===== config.mk =====
export PLATFORM = ihp-sg13g2
export DESIGN_NAME = led_pattern_gen
export DESIGN_NICKNAME = d
export VERILOG_FILES = /design/src/rtl/led_pattern_pkg.sv /design/src/rtl/led_tick_gen.sv /design/src/rtl/led_pattern_gen.sv
export SDC_FILE = /design/constraint.sdc
export NUM_CORES = 1
export LEC_CHECK = 0
export BUFFER_PORTS_ARGS = -buffer_cell sg13g2_buf_2
export CAP_MARGIN = 20
export CORE_MARGIN = 22
export CORE_UTILIZATION = 35
export CTS_CLUSTER_DIAMETER = 200
export CTS_CLUSTER_SIZE = 8
export DETAILED_ROUTE_END_ITERATION = 10
export GPL_ROUTABILITY_DRIVEN = 0
export PLACE_DENSITY_LB_ADDON = 0.2
export SYNTH_ARGS = -nofsm -noshare
export SYNTH_HDL_FRONTEND = slang
export SYNTH_SLANG_ARGS = --single-unit

===== constraint.sdc =====
create_clock -name clk -period 1.7 [get_ports clk]
set_input_delay 0.085 -clock clk [delete_from_list [all_inputs] [get_ports clk]]
set_output_delay 0.085 -clock clk [all_outputs]
set_load 0.1 [all_outputs]

===== src/rtl/led_pattern_pkg.sv =====
// rtl/led_pattern_pkg.sv - shared encodings and helpers for the LED pattern engine
package led_pattern_pkg;

  typedef enum logic [3:0] {
    MODE_OFF      = 4'd0,
    MODE_ON       = 4'd1,
    MODE_ROT_UP   = 4'd2,
    MODE_ROT_DN   = 4'd3,
    MODE_BLINK    = 4'd4,
    MODE_CONVERGE = 4'd5,
    MODE_BOUNCE   = 4'd6,
    MODE_BREATHE  = 4'd7
  } mode_e;

  localparam logic [1:0] SPEED_X1 = 2'd0;
  localparam logic [1:0] SPEED_X2 = 2'd1;
  localparam logic [1:0] SPEED_X4 = 2'd2;
  localparam logic [1:0] SPEED_X8 = 2'd3;

  // Counter width able to hold 0..div-1.
  function automatic int div_width(input int div);
    return (div <= 2) ? 1 : $clog2(div);
  endfunction

endpackage


===== src/rtl/led_tick_gen.sv =====
// rtl/led_tick_gen.sv - prescaler producing a one-cycle tick every (DIV >> speed) clocks
module led_tick_gen
  import led_pattern_pkg::*;
#(
  parameter int DIV = 16
) (
  input  logic       clk,
  input  logic       rst,
  input  logic [1:0] speed,
  input  logic       enable,
  input  logic       clear,
  output logic       tick
);

  localparam int W = div_width(DIV);

  logic [W-1:0] cnt;
  logic [W-1:0] last;

  // Terminal count for the current speed; a divider shifted down to 0 or 1 ticks every cycle.
  always_comb begin
    last = '0;
    if ((DIV >> speed) > 1) last = W'((DIV >> speed) - 1);
  end

  // >= so that raising the speed mid-count fires immediately instead of wrapping the counter.
  assign tick = enable && !clear && (cnt >= last);

  // Count while enabled, restart after each tick or on an explicit clear.
  always_ff @(posedge clk or posedge rst) begin
    if (rst)         cnt <= '0;
    else if (clear)  cnt <= '0;
    else if (enable) cnt <= tick ? '0 : cnt + W'(1);
  end

endmodule


===== src/rtl/led_pattern_gen.sv =====
// rtl/led_pattern_gen.sv - switch-selected LED pattern engine with prescaled stepping and PWM breathing
module led_pattern_gen
  import led_pattern_pkg::*;
#(
  parameter int LED_N      = 8,
  parameter int TICK_DIV   = 6_250_000,
  parameter int BREATH_DIV = 195_312,
  parameter int PWM_BITS   = 8,
  parameter int ACTIVE_LOW = 0
) (
  input  logic             clk,
  input  logic             rst,
  input  logic [3:0]       sw,
  input  logic [1:0]       speed,
  input  logic             pause,
  output logic [LED_N-1:0] led
);

  localparam int PW = $clog2(LED_N);
  localparam int H  = (LED_N + 1) / 2;
  localparam int FW = $clog2(2 * H);

  localparam logic [PW-1:0]       POS_MAX   = PW'(LED_N - 1);
  localparam logic [FW-1:0]       FRAME_MAX = FW'(2 * H - 1);
  localparam logic [PWM_BITS-1:0] DUTY_MAX  = '1;
  localparam logic [LED_N-1:0]    DARK      = {LED_N{ACTIVE_LOW != 0}};

  logic [3:0] sw_s1, sw_s2;
  logic [1:0] speed_s1, speed_s2;
  logic       pause_s1, pause_s2;

  logic [3:0]          mode;
  logic [PW-1:0]       pos, pos_n;
  logic                bounce_down, bounce_down_n;
  logic [FW-1:0]       frame, frame_n;
  logic [PWM_BITS-1:0] duty, duty_n;
  logic                breath_down, breath_down_n;
  logic [PWM_BITS-1:0] pwm_cnt, pwm_n;

  logic             mode_chg;
  logic             step_tick;
  logic             breath_tick;
  logic [LED_N-1:0] raw;
  int               cov;

  // Two-flop synchronisers for the switch-driven controls.
  always_ff @(posedge clk or posedge rst) begin
    if (rst) begin
      sw_s1    <= '0;
      sw_s2    <= '0;
      speed_s1 <= '0;
      speed_s2 <= '0;
      pause_s1 <= 1'b0;
      pause_s2 <= 1'b0;
    end else begin
      sw_s1    <= sw;
      sw_s2    <= sw_s1;
      speed_s1 <= speed;
      speed_s2 <= speed_s1;
      pause_s1 <= pause;
      pause_s2 <= pause_s1;
    end
  end

  assign mode_chg = (sw_s2 != mode);

  led_tick_gen #(.DIV(TICK_DIV)) u_step_tick (
    .clk    (clk),
    .rst    (rst),
    .speed  (speed_s2),
    .enable (!pause_s2),
    .clear  (mode_chg),
    .tick   (step_tick)
  );

  led_tick_gen #(.DIV(BREATH_DIV)) u_breath_tick (
    .clk    (clk),
    .rst    (rst),
    .speed  (speed_s2),
    .enable (!pause_s2),
    .clear  (mode_chg),
    .tick   (breath_tick)
  );

  // Next pattern state: a mode change restarts everything, otherwise advance on ticks unless paused.
  always_comb begin
    pos_n         = pos;
    bounce_down_n = bounce_down;
    frame_n       = frame;
    duty_n        = duty;
    breath_down_n = breath_down;
    pwm_n         = pwm_cnt + PWM_BITS'(1);
    if (mode_chg) begin
      pos_n         = '0;
      bounce_down_n = 1'b0;
      frame_n       = '0;
      duty_n        = '0;
      breath_down_n = 1'b0;
    end else if (!pause_s2) begin
      case (mode)
        MODE_ROT_UP, MODE_ROT_DN: begin
          if (step_tick) pos_n = (pos == POS_MAX) ? '0 : pos + PW'(1);
        end
        MODE_BLINK: begin
          if (step_tick) frame_n = frame ^ FW'(1);
        end
        MODE_CONVERGE: begin
          if (step_tick) frame_n = (frame == FRAME_MAX) ? '0 : frame + FW'(1);
        end
        MODE_BOUNCE: begin
          if (step_tick) begin
            if (!bounce_down) begin
              if (pos == POS_MAX) begin
                bounce_down_n = 1'b1;
                pos_n         = pos - PW'(1);
              end else begin
                pos_n = pos + PW'(1);
              end
            end else begin
              if (pos == '0) begin
                bounce_down_n = 1'b0;
                pos_n         = pos + PW'(1);
              end else begin
                pos_n = pos - PW'(1);
              end
            end
          end
        end
        MODE_BREATHE: begin
          if (breath_tick) begin
            if (!breath_down) begin
              if (duty == DUTY_MAX) begin
                breath_down_n = 1'b1;
                duty_n        = duty - PWM_BITS'(1);
              end else begin
                duty_n = duty + PWM_BITS'(1);
              end
            end else begin
              if (duty == '0) begin
                breath_down_n = 1'b0;
                duty_n        = duty + PWM_BITS'(1);
              end else begin
                duty_n = duty - PWM_BITS'(1);
              end
            end
          end
        end
        default: ;
      endcase
    end
  end

  // Raw frame from the next state so the led register shows a new mode with no extra lag.
  always_comb begin
    raw = '0;
    cov = (int'(frame_n) < H) ? int'(frame_n) + 1 : 2 * H - 1 - int'(frame_n);
    case (sw_s2)
      MODE_ON:       raw = '1;
      MODE_ROT_UP:   raw[pos_n] = 1'b1;
      MODE_ROT_DN:   raw[POS_MAX - pos_n] = 1'b1;
      MODE_BLINK:    raw = {LED_N{frame_n[0]}};
      MODE_CONVERGE: begin
        for (int i = 0; i < LED_N; i++) raw[i] = (i < cov) || (i >= LED_N - cov);
      end
      MODE_BOUNCE:   raw[pos_n] = 1'b1;
      MODE_BREATHE:  raw = {LED_N{pwm_n < duty_n}};
      default:       raw = '0;
    endcase
  end

  // Pattern state registers.
  always_ff @(posedge clk or posedge rst) begin
    if (rst) begin
      mode        <= '0;
      pos         <= '0;
      bounce_down <= 1'b0;
      frame       <= '0;
      duty        <= '0;
      breath_down <= 1'b0;
      pwm_cnt     <= '0;
    end else begin
      mode        <= sw_s2;
      pos         <= pos_n;
      bounce_down <= bounce_down_n;
      frame       <= frame_n;
      duty        <= duty_n;
      breath_down <= breath_down_n;
      pwm_cnt     <= pwm_n;
    end
  end

  // Registered LED drive with optional inversion for active-low pins.
  always_ff @(posedge clk or posedge rst) begin
    if (rst) led <= DARK;
    else     led <= raw ^ DARK;
  end

endmodule

# Word-level counts from Yosys, hierarchy flattened

Cells that the tools add are included.

Add/sub/neg operators: 14
$lt $le $gt $ge: 26
Reductions and logical operators: 25
Mux-type cells: 50
Shift operators: 2
Bitwise logic cells: 1
Equal/unequal tests: 18

Operator list:

| operator              | count |
|---|---|
| $ge 4x32->1 const A   | 4 |
| $lt 4x32->1 const A   | 4 |
| $mux 23               | 4 |
| $mux 18               | 4 |
| $ge 3x32->1 const A   | 2 |
| $gt 32x2->1 const B   | 2 |
| $lt 3x32->1 const A   | 2 |
| $mux 8                | 7 |
| $pmux 8 s6            | 1 |
| $mux 3                | 12 |
| $eq 4x3->1 const B    | 8 |
| $ge 1x32->1 const A   | 1 |
| $ge 2x32->1 const A   | 1 |
| $lt 1x32->1 const A   | 1 |
| $lt 2x32->1 const A   | 1 |
| $mux 32               | 1 |
| $shr 18x2->32 const A | 1 |
| $shr 23x2->32 const A | 1 |
| $sub 5x32->32 const A | 1 |
| $add 23x1->23 const B | 1 |
| $ge 23x23->1          | 1 |
| $sub 23x2->23 const B | 1 |
| $add 18x1->18 const B | 1 |
| $ge 18x18->1          | 1 |
| other kinds (30)      | 73 |

Bits in registers: 91

# Depth between registers and ports, before layout

Gate-level depths: netlist of run 1.

Depth after elaboration: 15
Gate-level depth with buffers: 16

# Modules after synthesis

A second synthesis of run 1 with hierarchy kept.

Cells, all modules: 716
Area, all modules: 10,922.0 um^2

By module, submodules not included:

| module                       | cells an instance | times used | seq. area each (um^2) | area an instance (um^2) |
|---|---|---|---|---|
| led_pattern_gen              | 325               | 1          | 2,449.4               | 5,254.0 |
| led_tick_gen (u_step_tick)   | 236               | 1          | 1,126.7               | 3,262.2 |
| led_tick_gen (u_breath_tick) | 155               | 1          | 881.8                 | 2,405.7 |

# Worst setup path before layout of run 1

OpenSTA, ideal clock, no wires.

Kind: reg2reg
Start point: reg speed_s2[1]
End point: reg led[2]
Library setup time: 0.133 ns
Stages on the path, launching flop included: 16
Setup slack: -0.221 ns
Data arrival time: 1.789 ns
Cells stage by stage: dfrbpq_1 buf_16 buf_16 a21o_1 nand3_1 a21o_1 a21o_1 a221oi_1 mux2_1 buf_2 nand3_1 and4_1 a21oi_1 o21ai_1 buf_2 nand4_1

Word-level cells in the longest chain between the ends: 15

RTL lines:

| element                                      | RTL line                                       | text |
|---|---|---|
| start, declared                              | led_pattern_gen.sv:29                          | `logic [1:0] speed_s1, speed_s2;` |
| start signal, assigned                       | led_pattern_gen.sv:59                          | `speed_s2 <= speed_s1;` |
| $shr 23x2->32 (*)                            | led_tick_gen.sv:23                             | `if ((DIV >> speed) > 1) last = W'((DIV >> speed) - 1);` |
| $gt 32x2->1 or $sub 23x2->23 (tied branches) | led_tick_gen.sv:23                             |  |
| $mux 23 (*)                                  | led_tick_gen.sv:23                             |  |
| $ge 23x23->1 (*)                             | led_tick_gen.sv:27                             | `assign tick = enable && !clear && (cnt >= last);` |
| $logic_and 1x1->1 (*)                        | led_tick_gen.sv:27                             |  |
| $mux 3 or $mux 1 (tied branches)             | led_pattern_gen.sv:108, led_pattern_gen.sv:105 |  |
| $pmux 3 s2 (*)                               | led_pattern_gen.sv:100                         | `case (mode)` |
| $mux 3 (*)                                   | led_pattern_gen.sv:99                          | `end else if (!pause_s2) begin` |
| $mux 3 (*)                                   | led_pattern_gen.sv:93                          | `if (mode_chg) begin` |
| via frame_n[0]                               | led_pattern_gen.sv:35                          | `logic [FW-1:0] frame, frame_n;` |
| $sub 3x3->4, or another cell as far along    | led_pattern_gen.sv:156                         | `cov = (int'(frame_n) < H) ? int'(frame_n) + 1 : 2 * H - 1 - int'(frame_n);` |
| $mux 32                                      | led_pattern_gen.sv:156                         |  |
| $sub 5x32->32                                | led_pattern_gen.sv:163                         | `for (int i = 0; i < LED_N; i++) raw[i] = (i < cov) \|\| (i >= LED_N - cov);` |
| $ge 3x32->1                                  | led_pattern_gen.sv:163                         |  |
| $logic_or 1x1->1                             | led_pattern_gen.sv:163                         |  |
| $pmux 8 s6 (*)                               | led_pattern_gen.sv:157                         | `case (sw_s2)` |
| via raw[2]                                   | led_pattern_gen.sv:43                          | `logic [LED_N-1:0] raw;` |
| end signal, assigned                         | led_pattern_gen.sv:195                         | `else led <= raw ^ DARK;` |
| end, declared                                | led_pattern_gen.sv:16                          | `output logic [LED_N-1:0] led` |

Mark *: on every way through the listed nets, which the timed path passes. The rest lies on a longest branch.
A chain may end at the register's enable or synchronous reset.

# Worst setup path in the final report of run 1

Start point: reg speed_s2[0]
End point: reg led[3]

Word-level cells in the longest chain between the ends: 15

RTL lines:

| element                                            | RTL line                                       | text |
|---|---|---|
| $shr 23x2->32                                      | led_tick_gen.sv:23                             |  |
| $gt 32x2->1 or $sub 23x2->23 (tied branches)       | led_tick_gen.sv:23                             |  |
| $mux 23                                            | led_tick_gen.sv:23                             |  |
| $ge 23x23->1                                       | led_tick_gen.sv:27                             |  |
| $logic_and 1x1->1                                  | led_tick_gen.sv:27                             |  |
| $mux 3, or another cell as far along               | led_pattern_gen.sv:108                         | `if (step_tick) frame_n = (frame == FRAME_MAX) ? '0 : frame + FW'(1);` |
| $pmux 3 s2                                         | led_pattern_gen.sv:100                         |  |
| $mux 3                                             | led_pattern_gen.sv:99                          |  |
| $mux 3                                             | led_pattern_gen.sv:93                          |  |
| $sub 3x3->4, or another cell as far along          | led_pattern_gen.sv:156                         |  |
| $mux 32, or another cell as far along              | led_pattern_gen.sv:156                         |  |
| $sub 5x32->32 or $logic_and 1x1->1 (tied branches) | led_pattern_gen.sv:163, led_pattern_gen.sv:160 |  |
| $ge 3x32->1 or $mux 1 (tied branches)              | led_pattern_gen.sv:163, led_pattern_gen.sv:160 |  |
| $logic_or 1x1->1 or $demux 1 s3 (tied branches)    | led_pattern_gen.sv:163, led_pattern_gen.sv:160 |  |
| $pmux 8 s6 (*)                                     | led_pattern_gen.sv:157                         |  |
| via raw[3]                                         | led_pattern_gen.sv:43                          |  |

Marks and branches as above.

==> summary.txt, run 1 <==
Pwr
  – Pwr Density: 387.9 mW/mm2
  – Leak pwr: 1.076 uW
  – Worst vdd ir: 13.54 mV

Synthesis
  – Ys Warns: 1
  – Flop and latch count out of synthesis: slightly above 90
  – Cells after Synth: 722
  – Synthesized area: approximately 0.011 mm2
  – Post-synth net total: roughly 730
  – Proportion of synthesized chip area in sequential cells: 0.4200
  – Post-synth cell types: 35
  – Synthesized area per cell: ~15 um2

Global route
  – Grt ovf: 0
  – Largest net degree at the start of global routing: 17
  – Initial antenna violation count: 0
  – First-pass GRT wire length: 34.73 mm
  – GRT Resource Usage Total: 0.06051
  – Vias in the first global route: a little under 6000

Hold path
  – Worst hold path class: in2async

Floorplan
  – Die W: ~220 um
  – Core box area: between 0.02 and 0.03 mm2
  – Cell row count: 45
  – Die area: 0.04759 mm2
  – Initial core utilization: 0.3591
  – Die height: approximately 220 um
  – I/O pin count: 17
  – Well Taps: 0

STA
  – Max-fanout violation count: 1
  – Clock Skew: 0.002350 ns
  – Worst slew pin tran: around 0.47 ns
  – Hold Vio Cnt, Final: 0
  – Final setup fails: 33
  – Max-slew violation count: 0
  – Min Tclk post-route: about 2.0 ns
  – Relative slew margins: 0.8118
  – Setup WS post-layout: -0.3192 ns
  – Tcrit/Tclk final: 1.188
  – Max frequency: between 400 and 500 MHz
  – Final hold slack: ~0.023 ns
  – RSZ-0062 raised after global routing: yes

Finish
  – Ant. Diodes: 0
  – Area grow syn2layout: 27.06%
  – Register area: roughly 0.0045 mm2
  – Fin util: 0.4563
  – Commonest non-fill, non-tap cell in the layout: buf_1
  – Share of layout cells above drive strength 1: 0.1618
  – Most frequent cells in the layout: 193 x buf_1, 89 x dfrbpq_1, 60 x nand2_1
  – Layout Nets: 964
  – Layout fillers: 1800
  – Multi-input logic area: 0.005474 mm2

Clock network
  – Clock Sinks: 91
  – H-Tree Depth: 4
  – Inserted Clock Buffers: 17
  – Root buf cell: buf_8
  – Skew-Pair Late Insertion Delay: approximately 0.30 ns
  – Max Buffers Root-to-Sink: 2
  – CTS tree: built
  – Reg clk slew, reported paths: roughly 0.030 ns

Place
  – Dpl hpwl: about 16 mm
  – PortBufs: 16

Routing
  – WL per Instance: around 22 um
  – Post-DRT Antenna Nets: 0
  – Vias: between 5000 and 6000
  – WL final: between 20 and 25 mm
  – DRC errors left: 0
  – Pre-antenna DRT Iters: 4
  – Via-per-instance ratio: roughly 5.9
  – 1st-iter DRT viols: about 260

Status
  – Failing checks: max-fanout violations, negative setup slack
  – Status: finished, violations left

Worst setup path
  – CP max FO: 5
  – CP Data Required Time: 1.88 ns
  – WP data arrival: 2.20 ns
  – CP Class: reg2reg
  – Worst r2r path cells: 16
  – CP endpoint kind: register
  – Startpoint Class: register

Job
  – Maxcap violations: 0
cell usage after synthesis:
library cell,count,area share
and3_1,5,0.0060
inv_1,35,0.018
nand2b_1,14,0.012
a22oi_1,12,0.012
dfrbpq_1,91,0.42
o21ai_1,55,0.047
nor4_1,4,0.0041
buf_8,2,0.0044
or2_1,10,0.0085
nor3_1,33,0.028
nor2_1,76,0.052
nor2b_1,7,0.0060
mux2_1,7,0.012
nor3_2,1,0.0015
buf_4,4,0.0055
a21oi_1,46,0.039
and4_1,13,0.018
buf_2,21,0.018
nand3_1,47,0.040
nand2_1,63,0.043
a221oi_1,13,0.018
or4_1,6,0.0082
nand4_1,19,0.019
nand3b_1,2,0.0024
or3_1,8,0.0096
buf_16,3,0.013
nand2_2,2,0.0021
xnor2_1,26,0.036
nor2_2,3,0.0031
inv_4,1,0.0010
buf_1,34,0.023
xor2_1,27,0.037
nor2b_2,1,0.0012
a21o_1,13,0.016
and2_1,18,0.015
power by group:
group	internal (uW)	switching [uW]
Clock	1420	673
Combinational	102	129
Sequential	2900	9.67
Total	4420	812
per-layer routing:
| metal | track usage | wire (um) |
|---|---|---|
| Metal5 | 0 | 0 |
| Metal4 | 0.0007423 | 678 |
| Metal3 | 0.09491 | 9103 |
| Metal2 | 0.1529 | 11510 |
registers in the layout, indices dropped and copies added, names as in the netlist:
signal and count:
pause_s2 1, pos 3, breath_down 1, mode 4, pause_s1 1, led 8, u_step_tick.cnt 23, pwm_cnt 8
sw_s2 4, sw_s1 4, duty 8, bounce_down 1, frame 3, u_breath_tick.cnt 18, speed_s1 2, speed_s2 2
critical path: stages, from the launching register on:
cell      delay, ns
dfrbpq_2       0.20
buf_2          0.09
nor2_2         0.07
buf_8          0.09
buf_8          0.07
a22oi_1        0.09
a22oi_1        0.10
and3_1         0.12
a221oi_1       0.17
buf_2          0.14
nand3_1        0.14
xnor2_1        0.16
buf_2          0.13
buf_2          0.09
and4_1         0.08
nor3_1         0.09
nand2_1        0.07
path summary, 6_finish.rpt:
kind | startpoint | end | slack, ns
setup / recovery | speed_s2[0]$_DFF_PP0_ | led[3]$_DFF_PP0_ | -0.32
hold / removal | rst | pause_s1$_DFF_PP0_ | 0.02
setup reg to reg | speed_s2[0]$_DFF_PP0_ | led[3]$_DFF_PP0_ | -0.32
hold reg to reg | pause_s1$_DFF_PP0_ | pause_s2$_DFF_PP0_ | 0.19
max in group asynchronous | rst | u_breath_tick.cnt[17]$_DFFE_PP0P_ | 1.14
min in group clk | pause_s1$_DFF_PP0_ | pause_s2$_DFF_PP0_ | 0.19
logic make-up (layout without fill, tap and decap cells):
logic type             after synthesis  in the layout  share of synthesized area
AO/OA/AOI/OAI                      139            139                     0.1319
XOR/XNOR                            53             53                    0.07248
buffers and inverters              100            336                    0.08291
flip-flops                          91             91                     0.4200
multiplexers                         7              7                    0.01197
AND/OR/NAND/NOR                    332            332                     0.2807
final cells by class:
type                            instances  area share
Timing Repair Buffer                  278      0.1904
Sequential cell                        91      0.3308
Inverter                               36     0.01534
Clock inverter                          5    0.002018
Multi-Input combinational cell        531      0.4059
Clock buffer                           17     0.05556
stage by stage:
stage / worst slack (ns) / std cells / power, uW / setup TNS, ns / instance area (um2)
floorplan: -0.1901 / 722 / 3063 / -1.251 / 10640
global placement: -0.3779 / 906 / 3118 / -3.820 / 11950
detailed placement: -0.4195 / 906 / 3121 / -4.554 / 11950
CTS: -0.3104 / 953 / 5248 / -2.662 / 13110
global route: -0.4687 / 958 / 5373 / -8.484 / 13490
finish: -0.3192 / 958 / 5232 / -3.393 / 13490
repair_timing:
action / CTS / global route
pin swaps: 28 / 48
hold buffers: 7 / 0
gates cloned: 0 / 0
setup buffers: 22 / 11
gates resized for setup: 25 / 58
setup endpoints to repair: 40 / 54
endpoints found under the hold margin: 7 / 0
Power figures use the tool's default switching activity.
==> inputs of run 2 (changes only) <==
--- a/config.mk
+++ b/config.mk
@@ -5,9 +5,9 @@
 export SDC_FILE = /design/constraint.sdc
 export NUM_CORES = 1
 export LEC_CHECK = 0
+export ABC_AREA = 1
 export BUFFER_PORTS_ARGS = -buffer_cell sg13g2_buf_2
 export CAP_MARGIN = 20
-export CORE_MARGIN = 22
 export CORE_UTILIZATION = 35
 export CTS_CLUSTER_DIAMETER = 200
 export CTS_CLUSTER_SIZE = 8
==> run 2 against run 1 <==
  * The run still ends with max-fanout violations, negative setup slack unresolved
  * Global-route usage increased by 0.62 points
  * Non-clock buffer count increased by 19
  * Register-to-register slack got worse by 0.18 ns
  * Clock-buffer cell count unchanged
  * Sequential power about the same
  * Via count decreased by 8.4%
  * Clock power about the same
  * Total power increased by 1.3%
  * Largest power group unchanged
  * Critical path depth increased by 6
  * Sequential cell count unchanged
==> summary.txt, run 2 <==
STA
  – Setup WS post-layout: -0.4990 ns
  – Min Tclk post-route: between 2 and 2.5 ns
  – Max-fanout violation count: 1
  – Final setup fails: 43
  – Setup tns final: -6.261 ns
  – Tcrit/Tclk final: 1.294
  – Hold Vio Cnt, Final: 0
  – Max frequency: between 400 and 500 MHz
  – Worst slew pin tran: between 0.3 and 0.4 ns
  – Clock Skew: approximately 0.015 ns
  – Max-slew violation count: 0
  – RSZ-0062 raised after global routing: yes
  – Relative slew margins: 0.8541

Status
  – Status: finished, violations left
  – Failing checks: max-fanout violations, negative setup slack

Routing
  – WL final: 19.23 mm
  – Vias: between 5000 and 6000
  – Via-per-instance ratio: roughly 5.2
  – Pre-antenna DRT Iters: 4
  – Post-DRT Antenna Nets: 0
  – 1st-iter DRT viols: between 200 and 250
  – WL per Instance: 19.23 um
  – DRC errors left: 0

Pwr
  – Pwr Density: 394.8 mW/mm2
  – Worst vdd ir: 11.00 mV
  – Leak pwr: between 0.9 and 1 uW

Clock network
  – Inserted Clock Buffers: 17
  – Root buf cell: buf_8
  – Skew-Pair Late Insertion Delay: approximately 0.31 ns
  – H-Tree Depth: 4
  – CTS tree: built
  – Reg clk slew, reported paths: roughly 0.030 ns
  – Max Buffers Root-to-Sink: 2
  – Clock Sinks: about 90

Finish
  – Ant. Diodes: 0
  – Share of layout cells above drive strength 1: 0.2410
  – Layout fillers: 1613
  – Max reg flops: 23
  – Largest Register: u_step_tick.cnt
  – Most frequent cells in the layout: 228 x buf_1, 93 x inv_1, 82 x dfrbpq_1
  – Area grow syn2layout: 39.94%
  – Design area: approximately 0.013 mm2
  – Commonest non-fill, non-tap cell in the layout: buf_1
  – Largest regs: u_step_tick.cnt (23), u_breath_tick.cnt (18)
  – Post-Layout Cell Count: 1000
  – Fin util: 0.5001
  – Layout Nets: ~1000

Synthesis
  – Ys Warns: 1
  – Proportion of synthesized chip area in sequential cells: 0.4648
  – Post-synth cell types: 32
  – Cells after Synth: a little under 700
  – Post-synth net total: around 710
  – Flop and latch count out of synthesis: around 90
  – Top cells by area in the synthesized netlist: dfrbpq_1 46%, nand2_1 8.6%, nor2_1 7.3%
  – Synthesized area per cell: about 14 um2
  – Synthesized area: between 0.009 and 0.01 mm2
  – Share of the synthesized area in the top cell type: 0.4648
  – Cell accounting for the most synthesized area: dfrbpq_1
  – Count leader, synth: nand2_1
  – Post-synth top cells: 113 x nand2_1, 99 x inv_1, 97 x nor2_1, 91 x dfrbpq_1, 43 x nor3_1
  – Dominant register cell in the synthesized netlist: dfrbpq_1

Global route
  – Vias in the first global route: ~5300
  – Initial antenna violation count: 0
  – First-pass GRT wire length: around 31 mm
  – Grt ovf: 0
  – Largest net degree at the start of global routing: 17
  – GRT Resource Usage Total: 0.06671

Worst setup path
  – CP Class: reg2reg
  – CP Data Required Time: between 1.5 and 2 ns
  – Critical-path cell list: buf_2, nor2_2, buf_1, buf_8, o21ai_1, nor4_2, nand2_2, nand2_2, nand2_2, nand2_2, nand2_2, buf_2, a21oi_2, buf_2, a21oi_2, o21ai_1, o21ai_1, buf_1, buf_1, nor3_1, a22oi_1, nand3_1
  – Top cell by count, worst path: nand2_2
  – Buf+Inv Stages, Crit Path: 7
  – CP max FO: 5
  – WP data arrival: 2.38 ns
  – Startpoint Class: register
  – CP endpoint kind: register
  – CP delay by family, top: simple AND/OR/NAND/NOR gates
  – Slowest Stage Delay on Critical Path: 0.22 ns
  – CP max-delay cell: dfrbpq_2

Place
  – Dpl hpwl: between 10 and 15 mm
  – PortBufs: 16
  – Placed inst area: roughly 0.011 mm2
  – Placed Cells: approximately 900
  – Setup slack at placement: -0.5248 ns

Floorplan
  – Die W: 200.5 um
  – Initial core utilization: 0.3574
  – Cell row count: between 40 and 50
  – Well Taps: 0
  – Die area: just over 0.04 mm2
  – Die height: roughly 200 um
  – I/O pin count: 17
  – Core box area: approximately 0.027 mm2

Job
  – Maxcap violations: 0

Hold path
  – Worst hold path class: in2async
-- run 2: cell type report --
class	count	area, um2	area share
Clock inverter	5	27.22	0.002028
Clock buffer	17	749.3	0.05583
Timing Repair Buffer	297	2676	0.1994
Sequential cell	91	4474	0.3334
Multi-Input combinational cell	482	4859	0.3620
Inverter	108	635.0	0.04732
-- run 2: worst paths after layout --
check                                      start                              to  slack (ns)  cells after the start
setup reg to reg           speed_s2[1]$_DFF_PP0_                led[5]$_DFF_PP0_       -0.50                     22
max in group asynchronous                    rst  u_step_tick.cnt[2]$_DFFE_PP0P_        1.07                      4
setup / recovery           speed_s2[1]$_DFF_PP0_                led[5]$_DFF_PP0_       -0.50                     22
hold / removal                               rst           speed_s2[1]$_DFF_PP0_        0.12                      2
hold reg to reg               sw_s1[3]$_DFF_PP0_              sw_s2[3]$_DFF_PP0_        0.19                      0
min in group clk              sw_s1[3]$_DFF_PP0_              sw_s2[3]$_DFF_PP0_        0.19                      0
-- run 2: report_power, final --
part / internal (uW) / total [uW] / switching [uW]
logic: 119 / 281 / 161
clock network: 1420 / 2090 / 669
registers: 2920 / 2930 / 13.1
-- run 2: cell families (layout without fill, tap and decap cells) --
family / after synthesis / in the layout / synth area share
DFF: 91 / 91 / 0.4648
buffers and inverters: 123 / 427 / 0.07946
xor gates and xnor gates: 34 / 34 / 0.05146
AOI/OAI and AO/OA: 84 / 84 / 0.08642
and+or+nand+nor: 364 / 364 / 0.3178
-- run 2: what timing repair did --
action                     4_1_cts  5_1_grt
hold endpoints to repair         7        0
resized for setup               46      114
pin swaps                       35       47
cloned                           0        0
setup buffers                   75       91
setup endpoints to repair       42       65
hold buffers                     7        0
-- run 2: metrics by stage --
stage	hold WS [ns]	power (uW)
finish	0.1220	5299
detailed placement	0.1760	3170
floorplan	0.1172	3079
global placement	0.1770	3166
global route	0.1018	5454
CTS	0.1281	5300
-- run 2: metal layers --
| layer | GRT usage | routed length, um | up-vias |
|---|---|---|---|
| Metal1 | - | - | 2905 |
| Metal2 | 0.1662 | 10810 | 2236 |
| Metal3 | 0.1066 | 8080 | 71 |
| Metal4 | 0 | 346 | 0 |
| Metal5 | 0 | 0 | - |
==> inputs of run 3 (changes only) <==
--- a/config.mk
+++ b/config.mk
@@ -6,9 +6,10 @@
 export NUM_CORES = 1
 export LEC_CHECK = 0
 export ABC_AREA = 1
+export ABC_CLOCK_PERIOD_IN_PS = 1700
 export BUFFER_PORTS_ARGS = -buffer_cell sg13g2_buf_2
 export CAP_MARGIN = 20
-export CORE_UTILIZATION = 35
+export CORE_UTILIZATION = 56
 export CTS_CLUSTER_DIAMETER = 200
 export CTS_CLUSTER_SIZE = 8
 export DETAILED_ROUTE_END_ITERATION = 10
==> run 3 against run 2 <==
  * The run still ends with max-fanout violations, negative setup slack unresolved
  * Die area shrank 32%
  * Sequential share of layout area is 1.7 points higher
  * Largest cell class unchanged
  * Combinational power shrank 10%
  * Register-to-register slack barely moved
  * Wire length grew 2.7%
==> summary.txt, run 3 (synthesized netlist as in run 2, its figures left out) <==
Floorplan
  – Core box area: 0.01678 mm2
  – Initial core utilization: 0.5716
  – Die area: approximately 0.028 mm2
  – Die W: 165.9 um
  – Well Taps: 0
  – I/O pin count: 17
  – Cell row count: 34
  – Die height: ~170 um

Finish
  – Ant. Diodes: 0
  – Share of layout cells above drive strength 1: 0.2078
  – Largest regs: u_step_tick.cnt (23), u_breath_tick.cnt (18)
  – Register area: 0.004469 mm2
  – Most frequent cells in the layout: 241 x buf_1, 91 x inv_1, 85 x nand2_1, 85 x dfrbpq_1, 72 x nor2_1
  – Area grow syn2layout: 32.99%
  – Commonest non-fill, non-tap cell in the layout: buf_1
  – Multi-input logic area: between 0.004 and 0.005 mm2
  – Largest Register: u_step_tick.cnt
  – Layout Nets: just over 1000
  – Max reg flops: 23
  – Layout fillers: approximately 700

Routing
  – WL per Instance: a little under 20 um
  – Via-per-instance ratio: between 5 and 6
  – Vias: around 5600
  – Post-DRT Antenna Nets: 0
  – Pre-antenna DRT Iters: 6
  – WL final: 19.76 mm
  – 1st-iter DRT viols: 434
  – DRC errors left: 0

Pwr
  – Logic pwr share: 0.057
  – Leak pwr: ~0.34 uW
  – NetSw: just over 700 uW
  – Switching Share: 0.1597
  – Total power: 4434 uW
  – Clk network pwr share: 0.284
  – Worst vdd ir: roughly 10 mV
  – Int Power: 3725 uW
  – Pwr Density: 347.6 mW/mm2
  – Flop pwr share: 0.659

STA
  – Final setup fails: 38
  – RSZ-0062 raised after global routing: yes
  – Setup tns final: -8.691 ns
  – Max-slew violation count: 0
  – Tcrit/Tclk final: 1.299
  – Final hold slack: around 0.19 ns
  – Max-fanout violation count: 1
  – Setup WS post-layout: -0.5076 ns
  – Worst slew pin tran: approximately 0.38 ns
  – Min Tclk post-route: 2.208 ns
  – Clock Skew: slightly below 0.004 ns
  – Hold Vio Cnt, Final: 0
  – Max frequency: 453.0 MHz
  – Relative slew margins: 0.8469

Global route
  – GRT Resource Usage Total: 0.09394
  – Largest net degree at the start of global routing: 17
  – First-pass GRT wire length: about 31 mm
  – Vias in the first global route: around 5200
  – Initial antenna violation count: 0
  – Grt ovf: 0

Job
  – Maxcap violations: 0

Clock network
  – Root buf cell: buf_4
  – CTS tree: built
  – Reg clk slew, reported paths: 0.04 ns
  – Max Buffers Root-to-Sink: 2
  – Skew-Pair Late Insertion Delay: around 0.34 ns
  – Clock Sinks: about 90
  – Inserted Clock Buffers: 17
  – H-Tree Depth: 4

Worst setup path
  – CP max FO: 8
  – Startpoint Class: register
  – CP Data Required Time: 1.91 ns
  – WP data arrival: approximately 2.4 ns
  – CP endpoint kind: register
  – CP Class: reg2reg

Place
  – Setup slack at placement: -0.5631 ns
  – Dpl hpwl: around 13 mm
  – PortBufs: 16

Status
  – Status: finished, violations left
  – Failing checks: max-fanout violations, negative setup slack

Hold path
  – Worst hold path class: reg2reg
[run 3: cell type report]
class,count,area share
repair buffers,298,0.1936
flip-flops and latches,91,0.3504
clock buffers,17,0.03073
multi-input cells,482,0.3725
clock inverters,5,0.002134
inverters,108,0.05064
[run 3: critical path, stage by stage (launching register included)]
cell and delay [ns]:
dfrbpq_2 0.22, buf_8 0.09, nor2_2 0.10, inv_4 0.07
buf_2 0.10, nand2_1 0.04, o21ai_1 0.06, nor3_1 0.12
nor2b_1 0.14, nand2_1 0.08, nand2_2 0.05, nand2_2 0.09
buf_8 0.11, inv_8 0.03, nand2_1 0.13, nand3b_1 0.09
nand2_1 0.08, nand2_2 0.04, nand2_2 0.04, nand2_2 0.04
nand2_2 0.05, nand2_2 0.03, nand2_2 0.05, nand2_2 0.04
a21oi_2 0.12, nand3_1 0.09
[run 3: final timing paths]
kind,cells after the start,end,from,slack (ns)
hold / removal,0,sw_s2[3]$_DFF_PP0_,sw_s1[3]$_DFF_PP0_,0.19
setup reg to reg,25,led[1]$_DFF_PP0_,speed_s2[1]$_DFF_PP0_,-0.51
setup / recovery,25,led[1]$_DFF_PP0_,speed_s2[1]$_DFF_PP0_,-0.51
max in group asynchronous,5,u_step_tick.cnt[3]$_DFFE_PP0P_,rst,0.72
hold reg to reg,0,sw_s2[3]$_DFF_PP0_,sw_s1[3]$_DFF_PP0_,0.19
min in group asynchronous,3,sw_s2[3]$_DFF_PP0_,rst,0.40
[run 3: metrics by stage]
step / std cells / util / cell area (um2)
CTS: 967 / 0.7255 / 12170
detailed placement: 892 / 0.6573 / 11030
floorplan: 696 / - / 9600
global route: 1001 / 0.7602 / 12760
global placement: 892 / 0.6573 / 11030
finish: 1001 / 0.7602 / 12760
[run 3: layer usage]
layer,routed length [um],share of wire,global-route usage
Metal2,11220,0.57,0.2670
Metal3,6906,0.35,0.1231
Metal4,1564,0.079,0.003943
Metal5,64,0.0032,0
[run 3: repair_timing]
item | CTS | global route
gates cloned | 0 | 0
resized for setup | 55 | 75
endpoints found under the setup margin | 46 | 64
setup buffers | 52 | 43
pin swaps | 17 | 31
endpoints found under the hold margin | 7 | 3
hold buffers | 7 | 1
[run 3: power by group through the flow]
stage,Combinational [uW],Sequential (uW),Clock (uW)
floorplan,105,2970,0
finish,252,2920,1260
global route,275,2920,1360
detailed placement,205,2950,0
global placement,199,2950,0
CTS,229,2920,1280
